File: src/rtl/gate_bist_pkg.sv
// Shared constants, FSM state type and LFSR/MISR step functions for the gate BIST controller.
package gate_bist_pkg;

   localparam int unsigned PAT_W = 12;  // stimulus width (N1..N12)
   localparam int unsigned RSP_W = 10;  // response width (N98..N112)
   localparam int unsigned CNT_W = 17;  // one bit wider than pat_count so 65535 cannot wrap
   localparam int unsigned SET_W = 4;   // settle counter, covers SETTLE_CYC up to 15

   // x^12 + x^6 + x^4 + x + 1: feedback from bits 11, 5, 3, 0
   localparam logic [PAT_W-1:0] LFSR_TAPS = 12'h829;
   // x^10 + x^3 + 1: m[9] folds back into bits 0 and 3
   localparam logic [RSP_W-1:0] MISR_TAPS = 10'h009;

   localparam logic [PAT_W-1:0] DEFAULT_SEED = 12'hACE;

   typedef enum logic [1:0] {
      StIdle,
      StApply,
      StCapture,
      StDone
   } bist_state_e;

   // One shift of the stimulus LFSR; feedback enters at bit 0.
   function automatic logic [PAT_W-1:0] lfsr_next(input logic [PAT_W-1:0] p);
      return {p[PAT_W-2:0], ^(p & LFSR_TAPS)};
   endfunction

   // One MISR compression step of response d into signature m.
   function automatic logic [RSP_W-1:0] misr_next(input logic [RSP_W-1:0] m,
                                                  input logic [RSP_W-1:0] d);
      logic [RSP_W-1:0] fb;
      fb = m[RSP_W-1] ? MISR_TAPS : '0;
      return {m[RSP_W-2:0], 1'b0} ^ fb ^ d;
   endfunction

endpackage

File: src/rtl/gate_bist_misr.sv
// Multiple-input signature register compressing the gate model response.
module gate_bist_misr
   import gate_bist_pkg::*;
(
   input  logic             clk,
   input  logic             rst_n,
   input  logic             clear,
   input  logic             enable,
   input  logic [RSP_W-1:0] d,
   output logic [RSP_W-1:0] sig
);

   logic [RSP_W-1:0] sig_q, sig_d;

   // Next signature: clear wins over a compression step.
   always_comb begin
      sig_d = sig_q;
      if (clear) begin
         sig_d = '0;
      end else if (enable) begin
         sig_d = misr_next(sig_q, d);
      end
   end

   // Signature register.
   always_ff @(posedge clk or negedge rst_n) begin
      if (!rst_n) begin
         sig_q <= '0;
      end else begin
         sig_q <= sig_d;
      end
   end

   assign sig = sig_q;

endmodule

File: src/rtl/gate_bist_ctrl.sv
// BIST controller: drives LFSR patterns into a 12-input gate model, holds each for
// SETTLE_CYC cycles, compresses the response into a MISR and compares the final signature.
module gate_bist_ctrl
   import gate_bist_pkg::*;
#(
   parameter int unsigned      SETTLE_CYC = 1,
   parameter logic [PAT_W-1:0] SEED       = DEFAULT_SEED
) (
   input  logic             clk,
   input  logic             rst_n,
   input  logic             start,
   input  logic [15:0]      pat_count,
   input  logic [RSP_W-1:0] exp_sig,
   output logic [PAT_W-1:0] dut_in,
   input  logic [RSP_W-1:0] dut_out,
   output logic             busy,
   output logic             done,
   output logic             pass,
   output logic [RSP_W-1:0] signature
);

   localparam logic [SET_W-1:0] SETTLE_LAST = SET_W'(SETTLE_CYC - 1);

   bist_state_e      state_q, state_d;
   logic [PAT_W-1:0] pat_q, pat_d;
   logic [CNT_W-1:0] cnt_q, cnt_d;
   logic [SET_W-1:0] settle_q, settle_d;
   logic [15:0]      npat_q, npat_d;
   logic [RSP_W-1:0] exp_q, exp_d;
   logic [CNT_W-1:0] cnt_inc;
   logic             misr_clear;
   logic             misr_en;

   assign cnt_inc = cnt_q + CNT_W'(1);

   // Next-state and datapath control.
   always_comb begin
      state_d    = state_q;
      pat_d      = pat_q;
      cnt_d      = cnt_q;
      settle_d   = settle_q;
      npat_d     = npat_q;
      exp_d      = exp_q;
      misr_clear = 1'b0;
      misr_en    = 1'b0;
      case (state_q)
         StIdle, StDone: begin
            if (start) begin
               pat_d      = SEED;
               cnt_d      = '0;
               settle_d   = '0;
               npat_d     = pat_count;
               exp_d      = exp_sig;
               misr_clear = 1'b1;
               state_d    = (pat_count == 16'd0) ? StDone : StApply;
            end
         end
         StApply: begin
            if (settle_q == SETTLE_LAST) begin
               settle_d = '0;
               state_d  = StCapture;
            end else begin
               settle_d = settle_q + SET_W'(1);
            end
         end
         StCapture: begin
            misr_en = 1'b1;
            pat_d   = lfsr_next(pat_q);
            cnt_d   = cnt_inc;
            // 17-bit compare: a count of 65535 terminates without wrapping.
            state_d = (cnt_inc == {1'b0, npat_q}) ? StDone : StApply;
         end
         default: begin
            state_d = StIdle;
         end
      endcase
   end

   // Controller state, stimulus LFSR and latched run parameters.
   always_ff @(posedge clk or negedge rst_n) begin
      if (!rst_n) begin
         state_q  <= StIdle;
         pat_q    <= SEED;
         cnt_q    <= '0;
         settle_q <= '0;
         npat_q   <= '0;
         exp_q    <= '0;
      end else begin
         state_q  <= state_d;
         pat_q    <= pat_d;
         cnt_q    <= cnt_d;
         settle_q <= settle_d;
         npat_q   <= npat_d;
         exp_q    <= exp_d;
      end
   end

   gate_bist_misr u_misr (
      .clk    (clk),
      .rst_n  (rst_n),
      .clear  (misr_clear),
      .enable (misr_en),
      .d      (dut_out),
      .sig    (signature)
   );

   // Status outputs decoded from the registered state.
   always_comb begin
      busy = (state_q == StApply) || (state_q == StCapture);
      done = (state_q == StDone);
      pass = done && (signature == exp_q);
   end

   assign dut_in = pat_q;

endmodule

File: config.mk
export PLATFORM = asap7
export DESIGN_NAME = gate_bist_ctrl
export DESIGN_NICKNAME = d
export VERILOG_FILES = /design/src/rtl/gate_bist_pkg.sv /design/src/rtl/gate_bist_misr.sv /design/src/rtl/gate_bist_ctrl.sv
export SDC_FILE = /design/constraint.sdc
export NUM_CORES = 1
export LEC_CHECK = 0
export BUFFER_PORTS_ARGS = -buffer_cell BUFx2_ASAP7_75t_R
export CAP_MARGIN = 20
export CORE_ASPECT_RATIO = 1.5
export CORE_MARGIN = 1
export CORE_UTILIZATION = 45
export CORNER = BC
export CTS_CLUSTER_SIZE = 40
export DETAILED_ROUTE_END_ITERATION = 12
export HOLD_SLACK_MARGIN = 10.0
export PLACE_DENSITY = 0.65
export SLEW_MARGIN = 10
export SYNTH_ARGS = -nofsm -noshare
export SYNTH_HDL_FRONTEND = slang
export SYNTH_SLANG_ARGS = --single-unit
File: constraint.sdc
# times in ps, capacitances in fF
create_clock -name clk -period 302 [get_ports clk]
set_input_delay 15.1 -clock clk [delete_from_list [all_inputs] [get_ports clk]]
set_output_delay 15.1 -clock clk [all_outputs]
set_load 2 [all_outputs]
## Word level (Yosys, flattened, before mapping)

Cells that the tools add are included.

- Flip-flop bits (word level): 71
- Input port bits: 39
- Output and inout bits: 25
- Word-level logic and storage cells: 50

- Add/subtract/negate cells: 2
- Eq/ne operators: 7
- Muxes and demuxes: 18
- Bitwise logic cells: 2
- Reductions and logical operators: 14

Operator list:

| operator | count |
|---|---|
| $pmux W17 S2 | 1 |
| $pmux W12 S2 | 1 |
| $mux W10 | 2 |
| $xor A10 B10 Y10 | 2 |
| $add A17 B1 Y17 const B | 1 |
| $eq A17 B16 Y1 | 1 |
| $mux W17 | 1 |
| $logic_not A16 Y1 | 1 |
| $mux W12 | 1 |
| $mux W4 | 3 |
| $reduce_xor A12 Y1 | 1 |
| $eq A10 B10 Y1 | 1 |
| $mux W2 | 4 |
| $pmux W4 S2 | 1 |
| $reduce_and A2 Y1 | 4 |
| $pmux W2 S3 | 1 |
| $reduce_bool A2 Y1 | 3 |
| $add A4 B1 Y4 const B | 1 |
| $eq A2 B2 Y1 const B | 2 |
| $logic_not A4 Y1 | 1 |
| $ne A2 B2 Y1 const B | 2 |
| $mux W1 | 3 |
| $eq A2 B1 Y1 const B | 1 |
| $logic_not A2 Y1 | 1 |
| 3 further kinds | 3 |

## Logic depth before layout (Yosys ltp)

Gate-level depths: netlist of the first run.

- Depth in word-level cells: 5
- Depth in mapped cells: 9
- Depth with buffers taken out: 6

## Cells and area by module

A second synthesis of the first run with hierarchy kept.

- Cell total of the unflattened synthesis: 382
- Area, all modules: 58.772 sq um

Modules (own cells, without submodules):

| module | times used | cells each | area each (sq um) | seq. area each (sq um) |
|---|---|---|---|---|
| gate_bist_ctrl | 1 | 323 | 49.922 | 23.124 |
| gate_bist_misr | 1 | 59 | 8.850 | 3.791 |

## Worst setup path after synthesis of the first run

No wires, ideal clock.

- Path type: register to register
- Start point: reg cnt_q[2]
- End point: reg state_q[1]
- Library setup time: 14.6 ps
- Arrival time: 238.3 ps
- Required time: 287.4 ps
- Slack: 49.1 ps
- Cell stages (with the launch flop): 8
- Buffers on the path: 1
- Clock period less this slack: 252.9 ps
- Cell sequence: DFFASRHQNx1 OR5x1 BUFx6f OR4x1 XNOR2x2 AND5x1 AND5x1 OA22x2

- Word-level cells in the longest chain between the ends: 4

Ends and longest elaborated chain:

| what | RTL line | RTL |
|---|---|---|
| start: declaration | gate_bist_ctrl.sv:26 | `logic [CNT_W-1:0] cnt_q, cnt_d;` |
| start signal: assignment | gate_bist_ctrl.sv:91 | `cnt_q <= cnt_d;` |
| $add A17 B1 Y17 | gate_bist_ctrl.sv:34 | `assign cnt_inc = cnt_q + CNT_W'(1);` |
| $eq A17 B16 Y1 | gate_bist_ctrl.sv:71 | `state_d = (cnt_inc == {1'b0, npat_q}) ? StDone : StApply;` |
| $mux W2 | gate_bist_ctrl.sv:71 |  |
| $pmux W2 S3 | gate_bist_ctrl.sv:46 | `case (state_q)` |
| end signal: assignment | gate_bist_ctrl.sv:82 | `state_q <= StIdle;` |
| end signal: assignment | gate_bist_ctrl.sv:89 | `state_q <= state_d;` |
| end: declaration | gate_bist_ctrl.sv:24 | `bist_state_e state_q, state_d;` |

Every way passes these cells.
A chain may end at the register's enable or synchronous reset.

## Worst setup path after layout of the first run

- Start point: reg cnt_q[3]
- End point: reg state_q[1]

The elaborated chain is that of the path after synthesis.

==> results of run 1 <==
-- metal layers --
layer | share of wire [%] | global-route usage, %
M7 | 0 | 0
M3 | 55 | 18.5
M4 | 7.4 | 2.57
M6 | 0 | 0
M2 | 33 | 16.6
M5 | 4.4 | 3.18
-- final cells by class --
class	instances	area [µm²]	share of cell area, %
clock buffer	14	1.65	2.15
inverter	33	1.44	1.88
multi-input combinational	250	27.9	36.4
sequential	71	26.9	35.1
tap	102	2.97	3.88
tie	71	3.11	4.05
timing repair buffer	171	12.7	16.6
-- power breakdown --
group / total [mW] / internal, mW / switching, mW
registers: 0.655 / 0.513 / 0.143
logic: 1.21 / 0.669 / 0.537
clock network: 0.249 / 0.131 / 0.118
total: 2.11 / 1.31 / 0.798
-- worst min-delay path, stage by stage --
cell	delay, ps
BUFx2	10
BUFx2	14
OA21x2	17
OA22x2	15
-- synthesized netlist by cell type, drive strengths merged --
master | instances | area (µm²)
AND2 | 1 | 0.0875
AND3 | 6 | 0.525
AND4 | 6 | 0.612
AND5 | 4 | 0.467
AO21 | 44 | 3.85
AO32 | 15 | 1.75
AOI21 | 1 | 0.117
AOI22 | 7 | 1.02
BUF | 25 | 2.19
DFFASRHQN | 71 | 26.9
INV | 33 | 1.44
MAJ | 1 | 0.131
NAND2 | 11 | 0.962
NOR2 | 35 | 3.06
OA21 | 11 | 1.12
OA22 | 1 | 0.146
OAI21 | 18 | 2.10
OAI22 | 1 | 0.146
OR2 | 8 | 0.700
OR3 | 14 | 1.24
OR4 | 10 | 1.02
OR5 | 3 | 0.350
TIEHI | 1 | 0.0437
XNOR2 | 48 | 7.70
XOR2 | 5 | 0.802
-- timing repair --
action / CTS / global route
hold endpoints to repair: 65 / 0
setup buffers: 0 / 0
hold buffers: 95 / 0
-- kinds of logic after synthesis --
| group | count (synthesis) | synth area share, % |
|---|---|---|
| buffers and inverters | 58 | 6.21 |
| XOR/XNOR | 53 | 14.5 |
| AO/OA/AOI/OAI | 98 | 17.5 |
| other | 1 | 0.0748 |
| AND/OR/NAND/NOR | 98 | 15.4 |
| flip-flops | 71 | 46.0 |
| adder cells (fa/ha/maj) | 1 | 0.224 |
-- worst max-delay path by stage --
stage,from,end,slack (ps)
after global placement,cnt_q[3]$_DFFE_PN0P_,state_q[1]$_DFFE_PN0P_,32
after detailed placement,cnt_q[3]$_DFFE_PN0P_,state_q[1]$_DFFE_PN0P_,30
after CTS,cnt_q[3]$_DFFE_PN0P_,state_q[1]$_DFFE_PN0P_,27
after floorplan,cnt_q[2]$_DFFE_PN0P_,state_q[1]$_DFFE_PN0P_,49
after global routing,cnt_q[3]$_DFFE_PN0P_,state_q[1]$_DFFE_PN0P_,21
final,cnt_q[3]$_DFFE_PN0P_,state_q[1]$_DFFE_PN0P_,26
-- registers in the layout, indices dropped and copies added, names as in the netlist --
name,count
state_q,2
u_misr.sig,10
settle_q,4
exp_q,10
npat_q,16
dut_in,12
cnt_q,17
==> flow_metrics.py, run 1 <==
metrics = {
    "layout": {
        "antennaDiodeCount": 0,
        "fillers": 700,
        "synthToLayoutAreaGrowth_pct": 31.1,
        "stdcell_area_um2": 76.7,
        "fin_cells": 712,
        "drive_above_1_share_pct": 42.8,
        "mostFrequentLayoutCell": "BUFx2",
        "post-route-util_pct": 60.3,
        "nets": 646,
        "final_cell_mix": "BUFx2, DFFASRHQNx1, TIEHIx1",
    },
    "setup_path": {
        "r2r-end": "state_q[1]$_DFFE_PN0P_",
        "crit_chain": "OR5x1, OR3x2, XNOR2x2, AND5x1, AND5x1, OA22x2",
        "cp_common_cell": "AND5x1",
        "crit_buf_inv": 0,
        "cp-start-kind": "flop",
        "worst-setup-path-type": "reg2reg",
        "worstSetupEndpointType": "flop",
        "cp_top_family": "simple AND/OR/NAND/NOR gates",
        "rrSetupSlack_ps": 26,
        "reg2reg_from": "cnt_q[3]$_DFFE_PN0P_",
        "cp.depth": 6,
        "cp_slowest_stage_delay_ps": 56,
        "slowest_stage": "OR5x1",
        "critPathRequiredTime_ps": 335,
        "crit_path_max_fanout": 14,
        "r2r_cells": 6,
        "arrival_ps": 309,
    },
    "clocking": {
        "clk_path_buf_depth": 2,
        "cts_buffers": 9,
        "cts_root_buffer": "BUFx4",
        "cts_tree": "built",
        "cts.sinks": 71,
        "cts_resized": 0,
        "cts_max_level": 3,
        "clkLatencyLatePin_ps": 46,
        "clk_pin_slew_ps": 16,
    },
    "detailed_routing": {
        "routed-via-count": 4333,
        "wl_per_cell_um": 1.67,
        "drt_iter0_drc": 113,
        "wl_m2_um": 389,
        "wl_m3_um": 659,
        "drtPass1Iterations": 3,
        "viasPerCell": 6.09,
        "drc": 0,
        "wl_m4_um": 88,
        "totalWireLength_um": 1190,
        "final_antenna_net_count": 0,
    },
    "placement": {
        "dp_hpwl_um": 830,
        "post_dp_cell_area_um2": 68.1,
        "placement.io_buffers": 63,
        "dp.cells": 603,
        "gp_congestion": 0.539,
        "post-place-ws_ps": 29.7,
    },
    "yosys": {
        "synth_cell_types": 27,
        "synthCells": 380,
        "ys_warn_count": 1,
        "seq_area_frac_synth_pct": 46.0,
        "synth-seq-cells": 71,
        "syn-cell-area_um2": 58.5,
        "syn_area_per_cell_um2": 0.154,
    },
    "power_and_ir_drop": {
        "vdd_drop_max_uv": 6730,
        "power_density_nw_per_um2": 27500,
        "finalPower_mw": 2.11,
        "p_leak_nw": 37.9,
    },
    "sta": {
        "finalMaxSlewViolations": 0,
        "skew_ps": 3.02,
        "finalSetupViolations": 0,
        "relSlewSlack_pct": 57.8,
        "finalSetupTns_ps": 0,
        "whs_ps": 12.6,
        "finalHoldViolations": 0,
        "grt_setup_unrepaired": "false",
        "fmax_ghz": 3.62,
        "period_share_pct": 91.4,
        "worstMarginPinSlew_ps": 135,
        "setup_ws_ps": 26.0,
        "min_period_ps": 276,
    },
    "grt": {
        "grt-ovfl-total": 0,
        "grt_pass1_vias": 4299,
        "grt_first_pass_wirelength_um": 1960,
        "track_usage_pct": 8.41,
        "grt_start_max_net_pins": 44,
    },
    "worst_hold_path": {
        "min_from": "start",
        "worstHoldPathType": "in2reg",
        "worst_hold_path.num_cells": 4,
        "holdPathEnd": "state_q[1]$_DFFE_PN0P_",
    },
    "die": {
        "io_pins": 64,
        "die_x_um": 11.3,
        "rows": 51,
        "die_h_um": 16.0,
        "core_um2": 127,
        "dieArea_um2": 181,
        "start_util_pct": 46.0,
    },
    "status": {
        "run_status": "completed",
    },
    "job": {
        "cap_violations": 0,
    },
}
Power figures use the tool's default switching activity.
==> inputs of run 2 (changes only) <==
--- a/config.mk
+++ b/config.mk
@@ -5,6 +5,7 @@
 export SDC_FILE = /design/constraint.sdc
 export NUM_CORES = 1
 export LEC_CHECK = 0
+export ABC_AREA = 1
 export BUFFER_PORTS_ARGS = -buffer_cell BUFx2_ASAP7_75t_R
 export CAP_MARGIN = 20
 export CORE_ASPECT_RATIO = 1.5
==> constraint.sdc (replaced) <==
# times in ps, capacitances in fF
create_clock -name clk -period 302 [get_ports clk]
set_input_delay 0 -clock clk [delete_from_list [all_inputs] [get_ports clk]]
set_output_delay 0 -clock clk [all_outputs]
set_load 2 [all_outputs]
==> flow_metrics.py, run 2 <==
metrics = {
    "yosys": {
        "async_reset_ff_share_pct": 100,
        "yosys_most_used_dff": "DFFASRHQNx1",
        "ys_warn_count": 1,
        "synthCells": 403,
        "yosysMostFrequentCell": "DFFASRHQNx1",
        "synthTopCellsByCount": "DFFASRHQNx1, INVx1, NOR2x1",
        "syn-cell-area_um2": 59.6,
        "synth_cell_types": 36,
        "post-synth-top-area-cell": "DFFASRHQNx1",
        "syn_area_per_cell_um2": 0.148,
        "synth-seq-cells": 71,
        "yosysTopAreaCellShare_pct": 45.1,
        "ys_top_cells_by_area": "DFFASRHQNx1, NOR2x1, XNOR2x2",
        "seq_area_frac_synth_pct": 45.1,
    },
    "sta": {
        "finalMaxSlewViolations": 0,
        "grt_setup_unrepaired": "false",
        "fmax_ghz": 3.87,
        "worstMarginPinSlew_ps": 130,
        "finalSetupTns_ps": 0,
        "period_share_pct": 85.5,
        "min_period_ps": 258,
        "relSlewSlack_pct": 59.3,
        "finalHoldViolations": 0,
        "skew_ps": 2.75,
        "finalSetupViolations": 0,
    },
    "detailed_routing": {
        "final_antenna_net_count": 0,
        "wl_m3_um": 855,
        "drtPass1Iterations": 3,
        "wl_m2_um": 456,
        "viasPerCell": 6.12,
        "totalWireLength_um": 1480,
        "wl_per_cell_um": 1.86,
        "drt_iter0_drc": 84,
        "routed-via-count": 4856,
        "drc": 0,
        "wl_m4_um": 128,
    },
    "layout": {
        "nets": 725,
        "largest_register_ffs": 17,
        "drive_above_1_share_pct": 41.2,
        "fin_cells": 793,
        "final_cell_mix": "BUFx2, DFFASRHQNx1, TIEHIx1",
        "synthToLayoutAreaGrowth_pct": 37.9,
        "antennaDiodeCount": 0,
        "top_register": "cnt_q",
        "stdcell_area_um2": 82.2,
        "mostFrequentLayoutCell": "BUFx2",
        "post-route-util_pct": 63.9,
    },
    "setup_path": {
        "critPathRequiredTime_ps": 346,
        "worstSetupEndpointType": "flop",
        "cp-start-kind": "flop",
        "crit_path_max_fanout": 10,
        "crit_chain": "NAND2x1, BUFx3, AND3x1, INVx1, AO21x1, BUFx2",
        "worst-setup-path-type": "reg2reg",
        "r2r_cells": 6,
        "arrival_ps": 302,
        "slowest_stage": "DFFASRHQNx1",
        "cp_slowest_stage_delay_ps": 70,
    },
    "grt": {
        "track_usage_pct": 9.98,
        "grt-ovfl-total": 0,
        "grt_pass1_vias": 4648,
        "grt_first_pass_wirelength_um": 2290,
        "grt_start_max_net_pins": 38,
    },
    "job": {
        "cap_violations": 0,
    },
    "power_and_ir_drop": {
        "power_density_nw_per_um2": 22200,
        "finalPower_mw": 1.83,
        "p_clk_share_pct": 13.8,
        "power_switching_uw": 759,
        "p_leak_nw": 39.4,
        "vdd_drop_max_uv": 6870,
        "p_int_mw": 1.07,
        "pwr-share-comb_pct": 52.7,
        "p_sw_share_pct": 41.5,
        "p_seq_share_pct": 33.5,
    },
    "die": {
        "start_util_pct": 46.3,
        "dieArea_um2": 183,
        "io_pins": 64,
        "die_x_um": 11.4,
        "rows": 51,
        "core_um2": 129,
        "die_h_um": 16.1,
    },
    "status": {
        "run_status": "completed",
    },
    "placement": {
        "post_dp_cell_area_um2": 69.8,
        "dp_hpwl_um": 963,
        "dp.cells": 630,
        "gp_congestion": 0.572,
        "placement.io_buffers": 63,
    },
    "clocking": {
        "cts_root_buffer": "BUFx4",
        "clk_pin_slew_ps": 19,
        "cts.sinks": 71,
        "cts_resized": 0,
        "clkLatencyLatePin_ps": 47,
        "cts_hold_buffers": 131,
        "cts_tree": "built",
        "clk_path_buf_depth": 2,
        "cts_buffers": 9,
        "cts_setup_buffers": 0,
        "cts_max_level": 3,
    },
    "worst_hold_path": {
        "worst_hold_path.num_cells": 6,
        "worstHoldPathType": "in2reg",
    },
}
run 2: power groups by stage:
stage	sequential, mW	combinational (mW)	clock [mW]
CTS	0.613	0.940	0.251
global route	0.621	0.995	0.259
global placement	0.620	0.798	0
floorplan	0.592	0.686	0
detailed placement	0.622	0.803	0
finish	0.613	0.963	0.252
run 2: through the flow:
stage | hold WS (ps) | setup WS [ps]
finish | 11.5 | 43.7
global route | 10.0 | 34.5
CTS | -2.46 | 46.2
detailed placement | 15.1 | 48.9
global placement | 15.0 | 54.1
floorplan | -25.8 | 76.4
run 2: critical path: cells and delay by family, from the launching register on:
kind	cells	cell delay, ps
simple gates	2	74
flops	1	70
compound gates	1	24
buf+inv	3	82
run 2: cell type report:
type                            count  area (µm²)
Clock inverter                      6       0.525
Inverter                           64        2.86
Tap cell                          102        2.97
Multi-Input combinational cell    250        28.4
Clock buffer                       10        1.15
Sequential cell                    71        26.9
Fill cell                         648        46.5
Tie cell                           71        3.11
Timing Repair Buffer              219        16.3
run 2: final timing paths:
kind / from / endpoint / slack [ps]
min in group asynchronous: rst_n / npat_q[12]$_DFFE_PN0P_ / 14
worst max-delay path: state_q[0]$_DFFE_PN0P_ / npat_q[2]$_DFFE_PN0P_ / 44
worst max register to register: state_q[0]$_DFFE_PN0P_ / npat_q[2]$_DFFE_PN0P_ / 44
worst min-delay path: exp_sig[8] / exp_q[8]$_DFFE_PN0P_ / 11
max in group asynchronous: rst_n / npat_q[11]$_DFFE_PN0P_ / 234
worst min register to register: dut_in[9]$_DFFE_PN1P_ / dut_in[9]$_DFFE_PN1P_ / 39
run 2: kinds of logic (layout without fill, tap and decap cells):
logic type      count (synthesis)  after routing  share of synthesized area, %
simple gates                  114            114                          19.2
compound gates                104            104                          19.7
other cells                     1             71                        0.0734
buf+inv                        81            299                          7.17
flops                          71             71                          45.1
xor+xnor                       32             32                          8.68
run 2: per-layer routing:
| layer | up-vias | global-route usage [%] | share of wire (%) |
|---|---|---|---|
| M4 | 41 | 3.03 | 8.7 |
| M1 | 1835 | - | - |
| M7 | - | 0 | 0 |
| M6 | 0 | 0 | 0 |
| M5 | 0 | 2.76 | 2.6 |
| M2 | 2670 | 19.0 | 31 |
| M3 | 310 | 23.1 | 58 |
==> inputs of run 3 (changes only) <==
--- a/config.mk
+++ b/config.mk
@@ -16,6 +16,7 @@
 export DETAILED_ROUTE_END_ITERATION = 12
 export HOLD_SLACK_MARGIN = 10.0
 export PLACE_DENSITY = 0.65
+export REMOVE_ABC_BUFFERS = 1
 export SLEW_MARGIN = 10
 export SYNTH_ARGS = -nofsm -noshare
 export SYNTH_HDL_FRONTEND = slang
==> flow_metrics.py, run 3 (synthesis results as in run 2) <==
metrics = {
    "setup_path": {
        "worst-setup-path-type": "reg2reg",
        "critPathRequiredTime_ps": 336,
        "crit_path_max_fanout": 8,
        "worstSetupEndpointType": "flop",
        "cp-start-kind": "flop",
        "arrival_ps": 293,
    },
    "sta": {
        "relSlewSlack_pct": 54.9,
        "fmax_ghz": 3.86,
        "setup_ws_ps": 42.9,
        "finalSetupViolations": 0,
        "skew_ps": 3.15,
        "grt_setup_unrepaired": "false",
        "worstMarginPinSlew_ps": 144,
        "period_share_pct": 85.8,
        "finalHoldViolations": 0,
        "finalMaxSlewViolations": 0,
        "min_period_ps": 259,
    },
    "layout": {
        "synthToLayoutAreaGrowth_pct": 37.8,
        "final_cell_mix": "BUFx2, DFFASRHQNx1, TIEHIx1",
        "mostFrequentLayoutCell": "BUFx2",
        "fillers": 651,
        "post-route-util_pct": 63.9,
        "fin_cells": 793,
        "nets": 725,
        "top_register": "cnt_q",
        "drive_above_1_share_pct": 41.2,
        "largest_register_ffs": 17,
        "antennaDiodeCount": 0,
    },
    "detailed_routing": {
        "wl_m2_um": 439,
        "totalWireLength_um": 1400,
        "drc": 0,
        "wl_per_cell_um": 1.77,
        "viasPerCell": 6.12,
        "routed-via-count": 4850,
        "wl_m4_um": 110,
        "drtPass1Iterations": 2,
        "final_antenna_net_count": 0,
        "wl_m3_um": 806,
        "drt_iter0_drc": 109,
    },
    "placement": {
        "post-place-ws_ps": 49.7,
        "placement.io_buffers": 63,
        "dp_hpwl_um": 939,
        "gp_congestion": 0.561,
        "dp.cells": 629,
    },
    "grt": {
        "grt_first_pass_wirelength_um": 2180,
        "grt_pass1_vias": 4533,
        "grt-ovfl-total": 0,
        "track_usage_pct": 9.52,
        "grt_start_max_net_pins": 44,
    },
    "power_and_ir_drop": {
        "finalPower_mw": 1.82,
        "power_density_nw_per_um2": 22100,
        "p_leak_nw": 39.4,
        "vdd_drop_max_uv": 5870,
    },
    "die": {
        "dieArea_um2": 183,
        "start_util_pct": 46.3,
        "die_x_um": 11.4,
        "die_h_um": 16.1,
        "rows": 51,
        "io_pins": 64,
        "core_um2": 129,
    },
    "clocking": {
        "cts_max_level": 3,
        "clk_path_buf_depth": 2,
        "cts_tree": "built",
        "cts.sinks": 71,
        "clk_pin_slew_ps": 19,
        "cts_buffers": 9,
        "cts_root_buffer": "BUFx4",
        "clkLatencyLatePin_ps": 48,
        "cts_resized": 0,
    },
    "worst_hold_path": {
        "worstHoldPathType": "in2reg",
    },
    "job": {
        "cap_violations": 0,
    },
    "status": {
        "run_status": "completed",
    },
}
-- run 3: cell types whose count changed in the layout (fill, tap and decap cells not counted) --
| cell | change |
|---|---|
| INVx4 | -3 |
| BUFx6f | -2 |
| INVx5 | +2 |
| BUFx2 | +1 |
| BUFx3 | +1 |
| BUFx8 | +1 |
-- run 3: through the flow --
stage | instance area, µm² | hold WS (ps) | setup TNS [ps]
3_5_place_dp | 69.6 | 15.1 | 0
6_report | 82.2 | 10.3 | 0
2_1_floorplan | 61.3 | -25.8 | -2971
5_1_grt | 82.2 | 10.3 | 0
3_3_place_gp | 69.6 | 14.9 | 0
4_1_cts | 80.9 | -2.10 | 0
-- run 3: final cells by class --
class | instances | area (µm²) | share of cell area [%]
Tie cell | 71 | 3.11 | 3.78
Clock buffer | 11 | 1.33 | 1.61
Inverter | 64 | 2.86 | 3.48
Multi-Input combinational cell | 250 | 28.4 | 34.5
Timing Repair Buffer | 219 | 16.1 | 19.6
Tap cell | 102 | 2.97 | 3.62
Clock inverter | 5 | 0.467 | 0.568
Sequential cell | 71 | 26.9 | 32.8
-- run 3: repair_timing --
item | 4_1_cts | 5_1_grt
hold buffers | 130 | 18
setup buffers | 0 | 0
hold endpoints to repair | 89 | 16
endpoints found under the setup margin | 0 | 0
-- run 3: worst max-delay path: stages (launching register included) --
cell	delay, ps
DFFASRHQNx1	68
NOR2x2	22
NAND2x2	29
NOR2x2	21
INVx4	11
NOR2x2	13
XOR2x2	26
XOR2x1	20
NOR3x1	12
NAND3x1	10
AOI21x1	9
-- run 3: worst paths after layout --
path | from | to | slack, ps | depth (start not counted)
max | cnt_q[1]$_DFFE_PN0P_ | state_q[1]$_DFFE_PN0P_ | 43 | 10
min | pat_count[7] | state_q[1]$_DFFE_PN0P_ | 10 | 6
max reg2reg | cnt_q[1]$_DFFE_PN0P_ | state_q[1]$_DFFE_PN0P_ | 43 | 10
min reg2reg | dut_in[9]$_DFFE_PN1P_ | dut_in[9]$_DFFE_PN1P_ | 40 | 1
max in group asynchronous | rst_n | u_misr.sig[3]$_DFFE_PN0P_ | 229 | 6
min in group asynchronous | rst_n | dut_in[7]$_DFFE_PN1P_ | 13 | 6
-- run 3: report_power, final --
group / switching, mW / leakage, nW / internal [mW]
combinational: 0.475 / 30.1 / 0.478
clock: 0.143 / 1.42 / 0.120
sequential: 0.126 / 7.85 / 0.477
total: 0.744 / 39.4 / 1.08
-- run 3: per-layer routing --
layer / GRT usage (%) / up-vias / part of all wire, %
M7: 0 / - / 0
M4: 2.81 / 43 / 7.9
M3: 21.9 / 296 / 58
M2: 18.1 / 2676 / 31
M5: 2.96 / 0 / 3.2
M6: 0 / 0 / 0
M1: - / 1835 / -
